`src/rtl/mem_arbiter_if.sv`:
```
// rtl/mem_arbiter_if.sv - CPU, DMA and memory port bundle for mem_arbiter
// master is the arbiter side, slave is the CPU/DMA/memory environment.
interface mem_arbiter_if #(
  parameter int AW = 32,
  parameter int DW = 32
);
  logic          cpu_req;
  logic          cpu_we;
  logic [AW-1:0] cpu_addr;
  logic [DW-1:0] cpu_wdata;
  logic [DW-1:0] cpu_rdata;
  logic          cpu_ready;

  logic          dma_req;
  logic [AW-1:0] dma_addr;
  logic [DW-1:0] dma_rdata;
  logic          dma_ready;

  logic          mem_en;
  logic          mem_we;
  logic [AW-1:0] mem_addr;
  logic [DW-1:0] mem_wdata;
  logic [DW-1:0] mem_rdata;

  logic [1:0]    gnt;

  modport master (
    input  cpu_req, cpu_we, cpu_addr, cpu_wdata, dma_req, dma_addr, mem_rdata,
    output cpu_rdata, cpu_ready, dma_rdata, dma_ready,
    output mem_en, mem_we, mem_addr, mem_wdata, gnt
  );

  modport slave (
    output cpu_req, cpu_we, cpu_addr, cpu_wdata, dma_req, dma_addr, mem_rdata,
    input  cpu_rdata, cpu_ready, dma_rdata, dma_ready,
    input  mem_en, mem_we, mem_addr, mem_wdata, gnt
  );
endinterface

```
`src/rtl/mem_arbiter.sv`:
```
// rtl/mem_arbiter.sv - round-robin CPU/DMA arbiter for one fixed-latency memory port
// Ownership is decided in IDLE; request fields are latched so the owner may change them mid-access.
module mem_arbiter #(
  parameter int AW      = 32,
  parameter int DW      = 32,
  parameter int MEM_LAT = 1
) (
  input  logic          clk,
  input  logic          reset,
  mem_arbiter_if.master bus
);
  typedef enum logic [1:0] {IDLE, ISSUE, WAIT, DONE} state_t;

  localparam logic       OWN_CPU = 1'b0;
  localparam logic       OWN_DMA = 1'b1;
  localparam logic [3:0] LAT     = 4'(MEM_LAT);

  state_t        state_q, state_d;
  logic [3:0]    cnt_q, cnt_d;
  logic          owner_q, owner_d;
  logic          last_owner_q, last_owner_d;
  logic          we_q, we_d;
  logic [AW-1:0] addr_q, addr_d;
  logic [DW-1:0] wdata_q, wdata_d;
  logic [DW-1:0] cpu_rdata_q, cpu_rdata_d;
  logic [DW-1:0] dma_rdata_q, dma_rdata_d;
  logic          pick_dma;

  // DMA wins a tie only when the CPU was the most recent owner.
  assign pick_dma = bus.dma_req & (~bus.cpu_req | (last_owner_q == OWN_CPU));

  always_comb begin
    state_d      = state_q;
    cnt_d        = cnt_q;
    owner_d      = owner_q;
    last_owner_d = last_owner_q;
    we_d         = we_q;
    addr_d       = addr_q;
    wdata_d      = wdata_q;
    cpu_rdata_d  = cpu_rdata_q;
    dma_rdata_d  = dma_rdata_q;
    case (state_q)
      IDLE: begin
        if (bus.cpu_req || bus.dma_req) begin
          owner_d = pick_dma ? OWN_DMA : OWN_CPU;
          addr_d  = pick_dma ? bus.dma_addr : bus.cpu_addr;
          we_d    = ~pick_dma & bus.cpu_we;
          wdata_d = pick_dma ? '0 : bus.cpu_wdata;
          state_d = ISSUE;
        end
      end
      ISSUE: begin
        cnt_d   = LAT;
        state_d = WAIT;
      end
      WAIT: begin
        cnt_d = cnt_q - 4'd1;
        if (cnt_q == 4'd1) begin
          if (!we_q && owner_q == OWN_DMA) dma_rdata_d = bus.mem_rdata;
          if (!we_q && owner_q == OWN_CPU) cpu_rdata_d = bus.mem_rdata;
          state_d = DONE;
        end
      end
      DONE: begin
        last_owner_d = owner_q;
        state_d      = IDLE;
      end
      default: state_d = IDLE;
    endcase
  end

  always_ff @(posedge clk or negedge reset) begin
    if (!reset) begin
      state_q      <= IDLE;
      cnt_q        <= 4'd0;
      owner_q      <= OWN_CPU;
      last_owner_q <= OWN_DMA;
      we_q         <= 1'b0;
      addr_q       <= '0;
      wdata_q      <= '0;
      cpu_rdata_q  <= '0;
      dma_rdata_q  <= '0;
    end else begin
      state_q      <= state_d;
      cnt_q        <= cnt_d;
      owner_q      <= owner_d;
      last_owner_q <= last_owner_d;
      we_q         <= we_d;
      addr_q       <= addr_d;
      wdata_q      <= wdata_d;
      cpu_rdata_q  <= cpu_rdata_d;
      dma_rdata_q  <= dma_rdata_d;
    end
  end

  // Outputs decode from state so an asynchronous reset clears them at once.
  always_comb begin
    bus.mem_en    = 1'b0;
    bus.mem_we    = 1'b0;
    bus.mem_addr  = '0;
    bus.mem_wdata = '0;
    bus.gnt       = 2'b00;
    if (state_q == ISSUE) begin
      bus.mem_en    = 1'b1;
      bus.mem_we    = we_q;
      bus.mem_addr  = addr_q;
      bus.mem_wdata = wdata_q;
    end
    if (state_q != IDLE) bus.gnt = (owner_q == OWN_DMA) ? 2'b10 : 2'b01;
    bus.cpu_ready = (state_q == DONE) && (owner_q == OWN_CPU);
    bus.dma_ready = (state_q == DONE) && (owner_q == OWN_DMA);
  end

  assign bus.cpu_rdata = cpu_rdata_q;
  assign bus.dma_rdata = dma_rdata_q;
endmodule

```
`src/flat_wrapper.sv`:
```
// flat-port wrapper written by rule: the top's interface ports become plain ports
module mem_arbiter_flat 
#(
  parameter int AW      = 32,
  parameter int DW      = 32,
  parameter int MEM_LAT = 1
)
  (clk, reset, bus_cpu_req, bus_cpu_we, bus_cpu_addr, bus_cpu_wdata, bus_dma_req, bus_dma_addr, bus_mem_rdata, bus_cpu_rdata, bus_cpu_ready, bus_dma_rdata, bus_dma_ready, bus_mem_en, bus_mem_we, bus_mem_addr, bus_mem_wdata, bus_gnt);
  mem_arbiter_if #(.AW(AW), .DW(DW)) bus_i ();
  input  logic clk;
  input  logic reset;
  input wire logic [$bits(bus_i.cpu_req)-1:0] bus_cpu_req;
  input wire logic [$bits(bus_i.cpu_we)-1:0] bus_cpu_we;
  input wire logic [$bits(bus_i.cpu_addr)-1:0] bus_cpu_addr;
  input wire logic [$bits(bus_i.cpu_wdata)-1:0] bus_cpu_wdata;
  input wire logic [$bits(bus_i.dma_req)-1:0] bus_dma_req;
  input wire logic [$bits(bus_i.dma_addr)-1:0] bus_dma_addr;
  input wire logic [$bits(bus_i.mem_rdata)-1:0] bus_mem_rdata;
  output wire logic [$bits(bus_i.cpu_rdata)-1:0] bus_cpu_rdata;
  output wire logic [$bits(bus_i.cpu_ready)-1:0] bus_cpu_ready;
  output wire logic [$bits(bus_i.dma_rdata)-1:0] bus_dma_rdata;
  output wire logic [$bits(bus_i.dma_ready)-1:0] bus_dma_ready;
  output wire logic [$bits(bus_i.mem_en)-1:0] bus_mem_en;
  output wire logic [$bits(bus_i.mem_we)-1:0] bus_mem_we;
  output wire logic [$bits(bus_i.mem_addr)-1:0] bus_mem_addr;
  output wire logic [$bits(bus_i.mem_wdata)-1:0] bus_mem_wdata;
  output wire logic [$bits(bus_i.gnt)-1:0] bus_gnt;
  assign bus_i.cpu_req = bus_cpu_req;
  assign bus_i.cpu_we = bus_cpu_we;
  assign bus_i.cpu_addr = bus_cpu_addr;
  assign bus_i.cpu_wdata = bus_cpu_wdata;
  assign bus_i.dma_req = bus_dma_req;
  assign bus_i.dma_addr = bus_dma_addr;
  assign bus_i.mem_rdata = bus_mem_rdata;
  assign bus_cpu_rdata = bus_i.cpu_rdata;
  assign bus_cpu_ready = bus_i.cpu_ready;
  assign bus_dma_rdata = bus_i.dma_rdata;
  assign bus_dma_ready = bus_i.dma_ready;
  assign bus_mem_en = bus_i.mem_en;
  assign bus_mem_we = bus_i.mem_we;
  assign bus_mem_addr = bus_i.mem_addr;
  assign bus_mem_wdata = bus_i.mem_wdata;
  assign bus_gnt = bus_i.gnt;
  mem_arbiter #(.AW(AW), .DW(DW), .MEM_LAT(MEM_LAT)) u_core (.clk(clk), .reset(reset), .bus(bus_i));
endmodule
```
`config.mk`:
```
export PLATFORM = asap7
export DESIGN_NAME = mem_arbiter_flat
export DESIGN_NICKNAME = d
export VERILOG_FILES = /design/src/rtl/mem_arbiter_if.sv /design/src/rtl/mem_arbiter.sv /design/src/flat_wrapper.sv
export SDC_FILE = /design/constraint.sdc
export NUM_CORES = 1
export LEC_CHECK = 0
export BUFFER_PORTS_ARGS = -buffer_cell BUFx3_ASAP7_75t_R
export CAP_MARGIN = 30
export CORE_MARGIN = 1
export CORE_UTILIZATION = 40
export CORNER = WC
export CTS_CLUSTER_SIZE = 20
export DETAILED_ROUTE_END_ITERATION = 8
export PLACE_DENSITY_LB_ADDON = 0.25
export SYNTH_ARGS = -nofsm -noshare
export SYNTH_HDL_FRONTEND = slang
export SYNTH_SLANG_ARGS = --single-unit
```
`constraint.sdc`:
```
# times in ps, capacitances in fF
create_clock -name clk -period 465 [get_ports clk]
set_clock_uncertainty 10 [all_clocks]
set_input_delay 23.25 -clock clk [delete_from_list [all_inputs] [get_ports clk]]
set_output_delay 23.25 -clock clk [all_outputs]
set_load 5 [all_outputs]
```
Yosys cells after proc, flatten, opt, wreduce, memory -nomap -nowiden
Cells that the tools add are included.

Add/subtract/negate cells: 1. Equal/unequal tests: 6. Multiplexer cells: 13. Bitwise gates (word level): 7. Reductions and logical operators: 13.

Operators with widths (count): 32-bit two-way mux (4); 2-bit two-way mux (4); 2-bit one-hot mux with 4 select lines (1); 4-bit one-hot mux with 2 select lines (1); 3-bit AND reduction (2); 2-bit equality test (second input constant) (2); 4-bit by 1-bit equality test with 1-bit output (second input constant) (1); 1-bit logical AND (4); 2-bit by 1-bit inequality test with 1-bit output (second input constant) (2); 1-bit NOT (4); 2-bit AND reduction (2); 2-bit nonzero test (2); 4-bit by 1-bit subtractor with 4-bit output (second input constant) (1); 1-bit two-way mux (3); 1-bit bitwise AND (2); 2-bit by 1-bit equality test with 1-bit output (second input constant) (1); 2-bit logical NOT (1); 1-bit logical NOT (1); 1-bit logical OR (1); 1-bit OR (1).

Register bits: 137. Input bits: 133. Output and inout bits: 134. Word-level logic and storage cells: 49.

Logic depth before layout (Yosys ltp)
Gate-level depths: netlist of run 1.

Depth after elaboration: 5. Gate-level depth with buffers: 7. Mapped depth without buffers: 4.

Worst setup path before layout of run 1
Ideal clock, no wire load.

Path kind: register to register. Start: reg u_core.state_q[0]. End: reg u_core.dma_rdata_q[10], in the netlist u_core.bus.dma_rdata[10]. Setup time: 34.6 ps. Data arrival time: 380.4 ps. Data required time: 420.4 ps. Slack: 40.0 ps. Stages on the path, launching flop included: 7. Path buffers: 2. Clock period less this slack: 425.0 ps. Cell sequence: DFFASRHQNx1 -> BUFx8 -> NAND2x1 -> OR5x2 -> NOR2x2 -> BUFx8 -> OA21x2.

Word-level cells in the longest chain between the ends: 2.

RTL lines: from (decl) (line mem_arbiter.sv:18) `state_t state_q, state_d;`; from (signal assigned) (line mem_arbiter.sv:84) `state_q <= state_d;`; 2-bit equality test (line mem_arbiter.sv:42) `case (state_q)`; 3-bit AND reduction (no source line); to (signal assigned) (line mem_arbiter.sv:92) `dma_rdata_q <= dma_rdata_d;`; to (decl) (line mem_arbiter.sv:26) `logic [DW-1:0] dma_rdata_q, dma_rdata_d;`.

Every way passes these cells. A chain may end at the register's enable or synchronous reset.

Worst setup path after layout of run 1
Start: reg u_core.state_q[0]. End: out bus_mem_addr[28].

Word-level cells in the longest chain between the ends: 2.

RTL lines: 2-bit by 1-bit equality test with 1-bit output (line mem_arbiter.sv:103) `if (state_q == ISSUE) begin`; 32-bit two-way mux (line mem_arbiter.sv:103); to (decl) (line flat_wrapper.sv:25) `output wire logic [$bits(bus_i.mem_addr)-1:0] bus_mem_addr;`.

Every way passes these cells.

==> run_results.csv, run 1 <==
group,metric,value,unit
sta,rsz0062_at_grt,"yes",
sta,hold_ws,-7.79,ps
sta,tightestPinTransition,226,ps
route,avgRoutedWirePerCell,1.90,um
clock_network,clk_path_buf_depth,2,
finish,final_util,0.713,
route,dr_wl_m4,413,um
route,vias,10300,
setup_path,slowest_stage,"DFFASRHQNx1",
synthesis,avgSynthCellArea,0.150,sq um
finish,nFillCells,1108,
sta,fin_crit_sh,0.988,
finish,final_cells,1687,
min_path,hp-class,"in -> async",
finish,drive_gt1_frac,0.573,
setup_path,critical_path_required,432,ps
route,dr.pass1.iters,4,
global_route,grt_pass1_wl,4140,um
setup_path,cp.arrival,426,ps
finish,nNetsFinal,1693,
clock_network,cts_buffers,17,
synthesis,yosysWarnings,1,
floorplan,dieArea,313,sq um
run_status,violations,"hold timing",
clock_network,cts_max_level,4,
setup_path,critical_path.cell_chain,"INVx2 > NAND2x2 > BUFx10 > NOR2x1 > BUFx3",
floorplan,fp.dieW,17.7,um
sta,max_freq,2180,MHz
synthesis,syn_area,98.5,sq um
route,ant_nets,0,
place,io_buffers,266,
place,dp.cells,1146,
synthesis,syn-instance-count,657,
clock_network,tritoncts,"done",
synthesis,ys_ff_latch,137,
route,avgViaCountPerCell,6.09,
clock_network,cts_root_buffer,"BUFx4",
setup_path,cpPeakStageDelay,113,ps
finish,fin_area,172,sq um
place,hpwlAfterDp,1750,um
job,maxCapViolCount,0,
setup_path,critPathMaxFanout,9,
setup_path,critPathKind,"reg -> out",
route,drt_iter0_markers,194,
route,dr_wl_m3,1610,um
route,drt-total-wl,3200,um
clock_network,clkLatencyLatePin,123,ps
place,gp_congestion,0.532,
finish,diodes,0,
route,m2Wirelength,1030,um
sta,setup_ws,5.55,ps
setup_path,rrSetupSlack,11,ps
place,place_area,129,sq um
clock_network,clkSinkCount,137,
global_route,grt_pass1_vias,8259,
synthesis,yosysSeqAreaShare,0.527,
sta,finalSetupViolCount,0,
sta,fin_crit,459,ps
route,drc,0,
global_route,grt_max_degree,73,
floorplan,core_area,241,sq um
floorplan,ioPinCount,267,
place,pre_cts_slack,40.8,ps
clock_network,clkTransAtPathRegs,23,ps
pwr,power,1.83,mW
global_route,overflow,0,
setup_path,endpoint_kind,"primary output",
sta,relSlewSlack,0.293,
synthesis,netlist-cell-type-count,30,
floorplan,initial_utilization,0.409,
floorplan,fp-row-count,57,
finish,syn_to_final_growth,74.5,%
run_status,outcome,"complete, but fails checks",
sta,fin_setup_tns,0,ps
pwr,irDropWorstVdd,0.00474,V
floorplan,die_h,17.7,um
sta,report.final.slew_viol_count,0,
pwr,power_density,10700,nW/um^2
global_route,grt_usage,0.101,
sta,hold_viol,3,
pwr,p_leak,1950,nW
setup_path,crit_path_start_kind,"register",
==> critical path, delay by kind of cell (launching register included) <==
family / cells / cell delay, ps
and+or+nand+nor: 2 / 56
DFF: 1 / 113
buffers and inverters: 3 / 130
==> report_power, final <==
part | internal [mW] | switching, mW
logic | 0.486 | 0.548
registers | 0.464 | 0.0755
clock network | 0.139 | 0.120
total | 1.09 | 0.744
==> synth_stat cells (all sizes together) <==
master	n	area (sq um)
XOR2	1	0.160
AND5	1	0.117
XNOR2	1	0.160
AND2	1	0.0875
OAI21	2	0.233
OR5	2	0.248
AND4	2	0.204
AO32	2	0.233
OR2	1	0.0875
BUF	55	4.96
OA21	36	3.67
INV	106	4.64
AOI21	34	3.97
NOR2	68	6.01
NAND2	35	3.06
AO22	33	4.62
OA211	1	0.117
AOI22	32	4.67
AND3	35	3.06
DFFASRHQN	137	51.9
AO21	35	3.06
TIEHI	1	0.0437
OR3	36	3.15
==> timing repair <==
item                                   CTS  global route
setup endpoints to repair               56            68
setup buffers                            0             1
hold buffers                           236           270
cloned                                   0             2
endpoints found under the hold margin  201           106
==> final timing paths <==
kind	startpoint	endpoint	cells past startpoint
worst max-delay path	u_core.state_q[0]	bus_mem_addr[28]	5
worst max register to register	u_core.state_q[0]	u_core.addr_q[15]	7
min in group clk	bus_mem_rdata[12]	u_core.bus.cpu_rdata[12]	5
worst min register to register	u_core.addr_q[2]	u_core.addr_q[2]	1
max in group asynchronous	reset	u_core.last_owner_q	5
worst min-delay path	reset	u_core.wdata_q[19]	5
==> flip-flops by register name, summed over array words and instances, names as in the netlist <==
| name | cells |
|---|---|
| u_core.addr_q | 32 |
| u_core.bus.cpu_rdata | 32 |
| u_core.bus.dma_rdata | 32 |
| u_core.cnt_q | 4 |
| u_core.last_owner_q | 1 |
| u_core.owner_q | 1 |
| u_core.state_q | 2 |
| u_core.wdata_q | 32 |
| u_core.we_q | 1 |
==> layout by cell type, fill, tap and decap left out, drive strengths merged, types with 2 or more instances in the layout <==
master | Yosys | final
BUF | 55 | 823
DFFASRHQN | 137 | 137
TIEHI | 1 | 137
INV | 106 | 117
NOR2 | 68 | 68
OA21 | 36 | 36
OR3 | 36 | 36
AND3 | 35 | 35
AO21 | 35 | 35
NAND2 | 35 | 35
AOI21 | 34 | 34
AO22 | 33 | 33
AOI22 | 32 | 32
AND4 | 2 | 2
OAI21 | 2 | 2
AO32 | 2 | 2
OR5 | 2 | 2
==> layer usage <==
metal / vias to the layer above / GRT usage / part of all wire
M4: 159 / 0.0497 / 0.13
M5: 0 / 0.0295 / 0.044
M6: 0 / 0 / 0
M1: 3818 / - / -
M2: 5421 / 0.219 / 0.32
M3: 878 / 0.197 / 0.50
M7: - / 0 / 0
==> kinds of logic after synthesis <==
logic type,after synthesis,share of synthesized area
buf+inv,161,0.0974
flops,137,0.527
other cells,1,0.000444
compound gates,175,0.209
xor+xnor,2,0.00326
simple gates,181,0.163
==> final cells by class <==
| class | count | area (sq um) | share of cell area |
|---|---|---|---|
| clock inverters | 12 | 1.34 | 0.00781 |
| multi-input cells | 358 | 37.0 | 0.215 |
| flip-flops and latches | 137 | 51.9 | 0.302 |
| well taps | 114 | 3.32 | 0.0193 |
| inverters | 106 | 4.67 | 0.0272 |
| tie cells | 137 | 5.99 | 0.0349 |
| repair buffers | 803 | 63.9 | 0.372 |
| clock buffers | 20 | 3.69 | 0.0215 |
Note: power is estimated with default switching activity, not from simulation.
==> inputs of run 2 (changes only) <==
--- a/config.mk
+++ b/config.mk
@@ -8,7 +8,7 @@
 export BUFFER_PORTS_ARGS = -buffer_cell BUFx3_ASAP7_75t_R
 export CAP_MARGIN = 30
 export CORE_MARGIN = 1
-export CORE_UTILIZATION = 40
+export CORE_UTILIZATION = 30
 export CORNER = WC
 export CTS_CLUSTER_SIZE = 20
 export DETAILED_ROUTE_END_ITERATION = 8
==> run 2 against run 1 <==
Against the previous run:
- global-route usage shrank 1.7 points
- wire length shrank 1.2%
- the flow now finishes without violations
- sequential cell count is the same
- hold slack gained 13 ps
- largest cell class unchanged
- worst setup slack gained 2.1 ps
- core utilization shrank 17 points
==> run_results.csv, run 2 (synthesis gave the netlist of run 1 again) <==
group,metric,value,unit
run_status,outcome,"completed",
route,dr.pass1.iters,4,
floorplan,die_h,20.1,um
global_route,grt_pass1_wl,4340,um
sta,tightestPinTransition,212,ps
sta,rsz0062_at_grt,"yes",
finish,final_util,0.543,
min_path,hp-class,"in -> reg",
route,drt_iter0_markers,120,
floorplan,fp.dieW,20.1,um
setup_path,cp.arrival,424,ps
global_route,overflow,0,
route,avgViaCountPerCell,5.83,
finish,nNetsFinal,1718,
pwr,power_density,10600,nW/um^2
setup_path,endpoint_kind,"primary output",
sta,fin_crit_sh,0.984,
place,hpwlAfterDp,1870,um
finish,syn_to_final_growth,77.6,%
floorplan,dieArea,405,sq um
clock_network,cts_root_buffer,"BUFx4",
finish,diodes,0,
finish,drive_gt1_frac,0.580,
floorplan,core_area,322,sq um
pwr,p_leak,2010,nW
route,avgRoutedWirePerCell,1.83,um
clock_network,clkTransAtPathRegs,21,ps
global_route,grt_usage,0.0834,
setup_path,crit_path_start_kind,"register",
clock_network,clk_path_buf_depth,2,
finish,fin_area,175,sq um
place,io_buffers,266,
sta,report.final.slew_viol_count,0,
pwr,irDropWorstVdd,0.00330,V
sta,fin_setup_tns,0,ps
finish,mostFrequentLayoutCell,"BUFx2",
finish,final_cell_mix,"BUFx2 (532), BUFx3 (274), DFFASRHQNx1 (137), TIEHIx1 (137), INVx1 (104)",
route,drc,0,
clock_network,cts_max_level,4,
floorplan,initial_utilization,0.306,
floorplan,fp-row-count,66,
clock_network,tritoncts,"done",
clock_network,clkSinkCount,137,
clock_network,cts_buffers,17,
sta,max_freq,2190,MHz
setup_path,critPathMaxFanout,33,
sta,fin_crit,457,ps
finish,final_cells,1729,
route,ant_nets,0,
route,drt-total-wl,3160,um
setup_path,critPathKind,"reg -> out",
sta,finalSetupViolCount,0,
floorplan,ioPinCount,267,
place,dp.cells,1167,
global_route,grt_pass1_vias,8180,
place,place_area,130,sq um
job,maxCapViolCount,0,
place,gp_congestion,0.539,
sta,hold_viol,0,
sta,relSlewSlack,0.339,
setup_path,critical_path_required,432,ps
global_route,grt_max_degree,68,
clock_network,clkLatencyLatePin,122,ps
route,vias,10100,
==> run 2: changes by cell type in the layout (fill, tap and decap cells not counted), sizes merged <==
cell     change
BUF         +32
INV          -7
CKINVDC      -1
==> run 2: area by class of cell <==
class	count	area (sq um)
fillers	1583	147
repair buffers	828	66.2
flip-flops and latches	137	51.9
multi-input cells	358	37.0
tie cells	137	5.99
clock buffers	27	4.93
inverters	106	4.67
well taps	132	3.85
clock inverters	4	0.321
==> run 2: critical path, cell delays in order, from the launching register on <==
cell,delay (ps)
DFFASRHQNx1,102
INVx2,24
BUFx4,76
AND3x1,55
BUFx3,39
==> run 2: timing repair <==
action / in CTS / in global routing
setup buffers: 6 / 2
setup endpoints to repair: 66 / 146
hold endpoints to repair: 226 / 104
hold buffers: 243 / 278
cloned: 2 / 0
==> run 2: metal layers <==
metal / vias up / GRT usage / wire length [um]
M7: - / 0 / 0
M6: 0 / 0 / 0
M5: 0 / 0.0204 / 118
M4: 132 / 0.0527 / 406
M3: 717 / 0.154 / 1520
M2: 5356 / 0.185 / 1120
M1: 3867 / - / -
==> run 2: stage by stage <==
stage               hold WS, ps  setup WS (ps)  power, mW
finish                     5.36           7.67       1.85
global route               5.08          -12.6       1.92
CTS                       -84.4          0.233       1.80
detailed placement         40.9           39.6       1.40
global placement           42.0           44.9       1.39
floorplan                 -29.6           40.0       1.17
==> run 2: power breakdown <==
part / switching (mW) / total, mW / leakage (nW) / internal, mW
Combinational: 0.543 / 1.03 / 1580 / 0.489
Clock: 0.108 / 0.279 / 104 / 0.171
Sequential: 0.0743 / 0.539 / 329 / 0.464
==> run 2: final timing paths <==
path | start | endpoint | slack (ps) | cells past startpoint
worst max-delay path | u_core.state_q[0] | bus_mem_wdata[10] | 8 | 4
worst min-delay path | bus_cpu_req | u_core.owner_q | 5 | 5
worst max register to register | u_core.state_q[1] | u_core.addr_q[20] | 14 | 8
worst min register to register | u_core.addr_q[26] | u_core.addr_q[26] | 76 | 1
max in group asynchronous | reset | u_core.last_owner_q | 267 | 6
min in group asynchronous | reset | u_core.bus.cpu_rdata[15] | 27 | 6
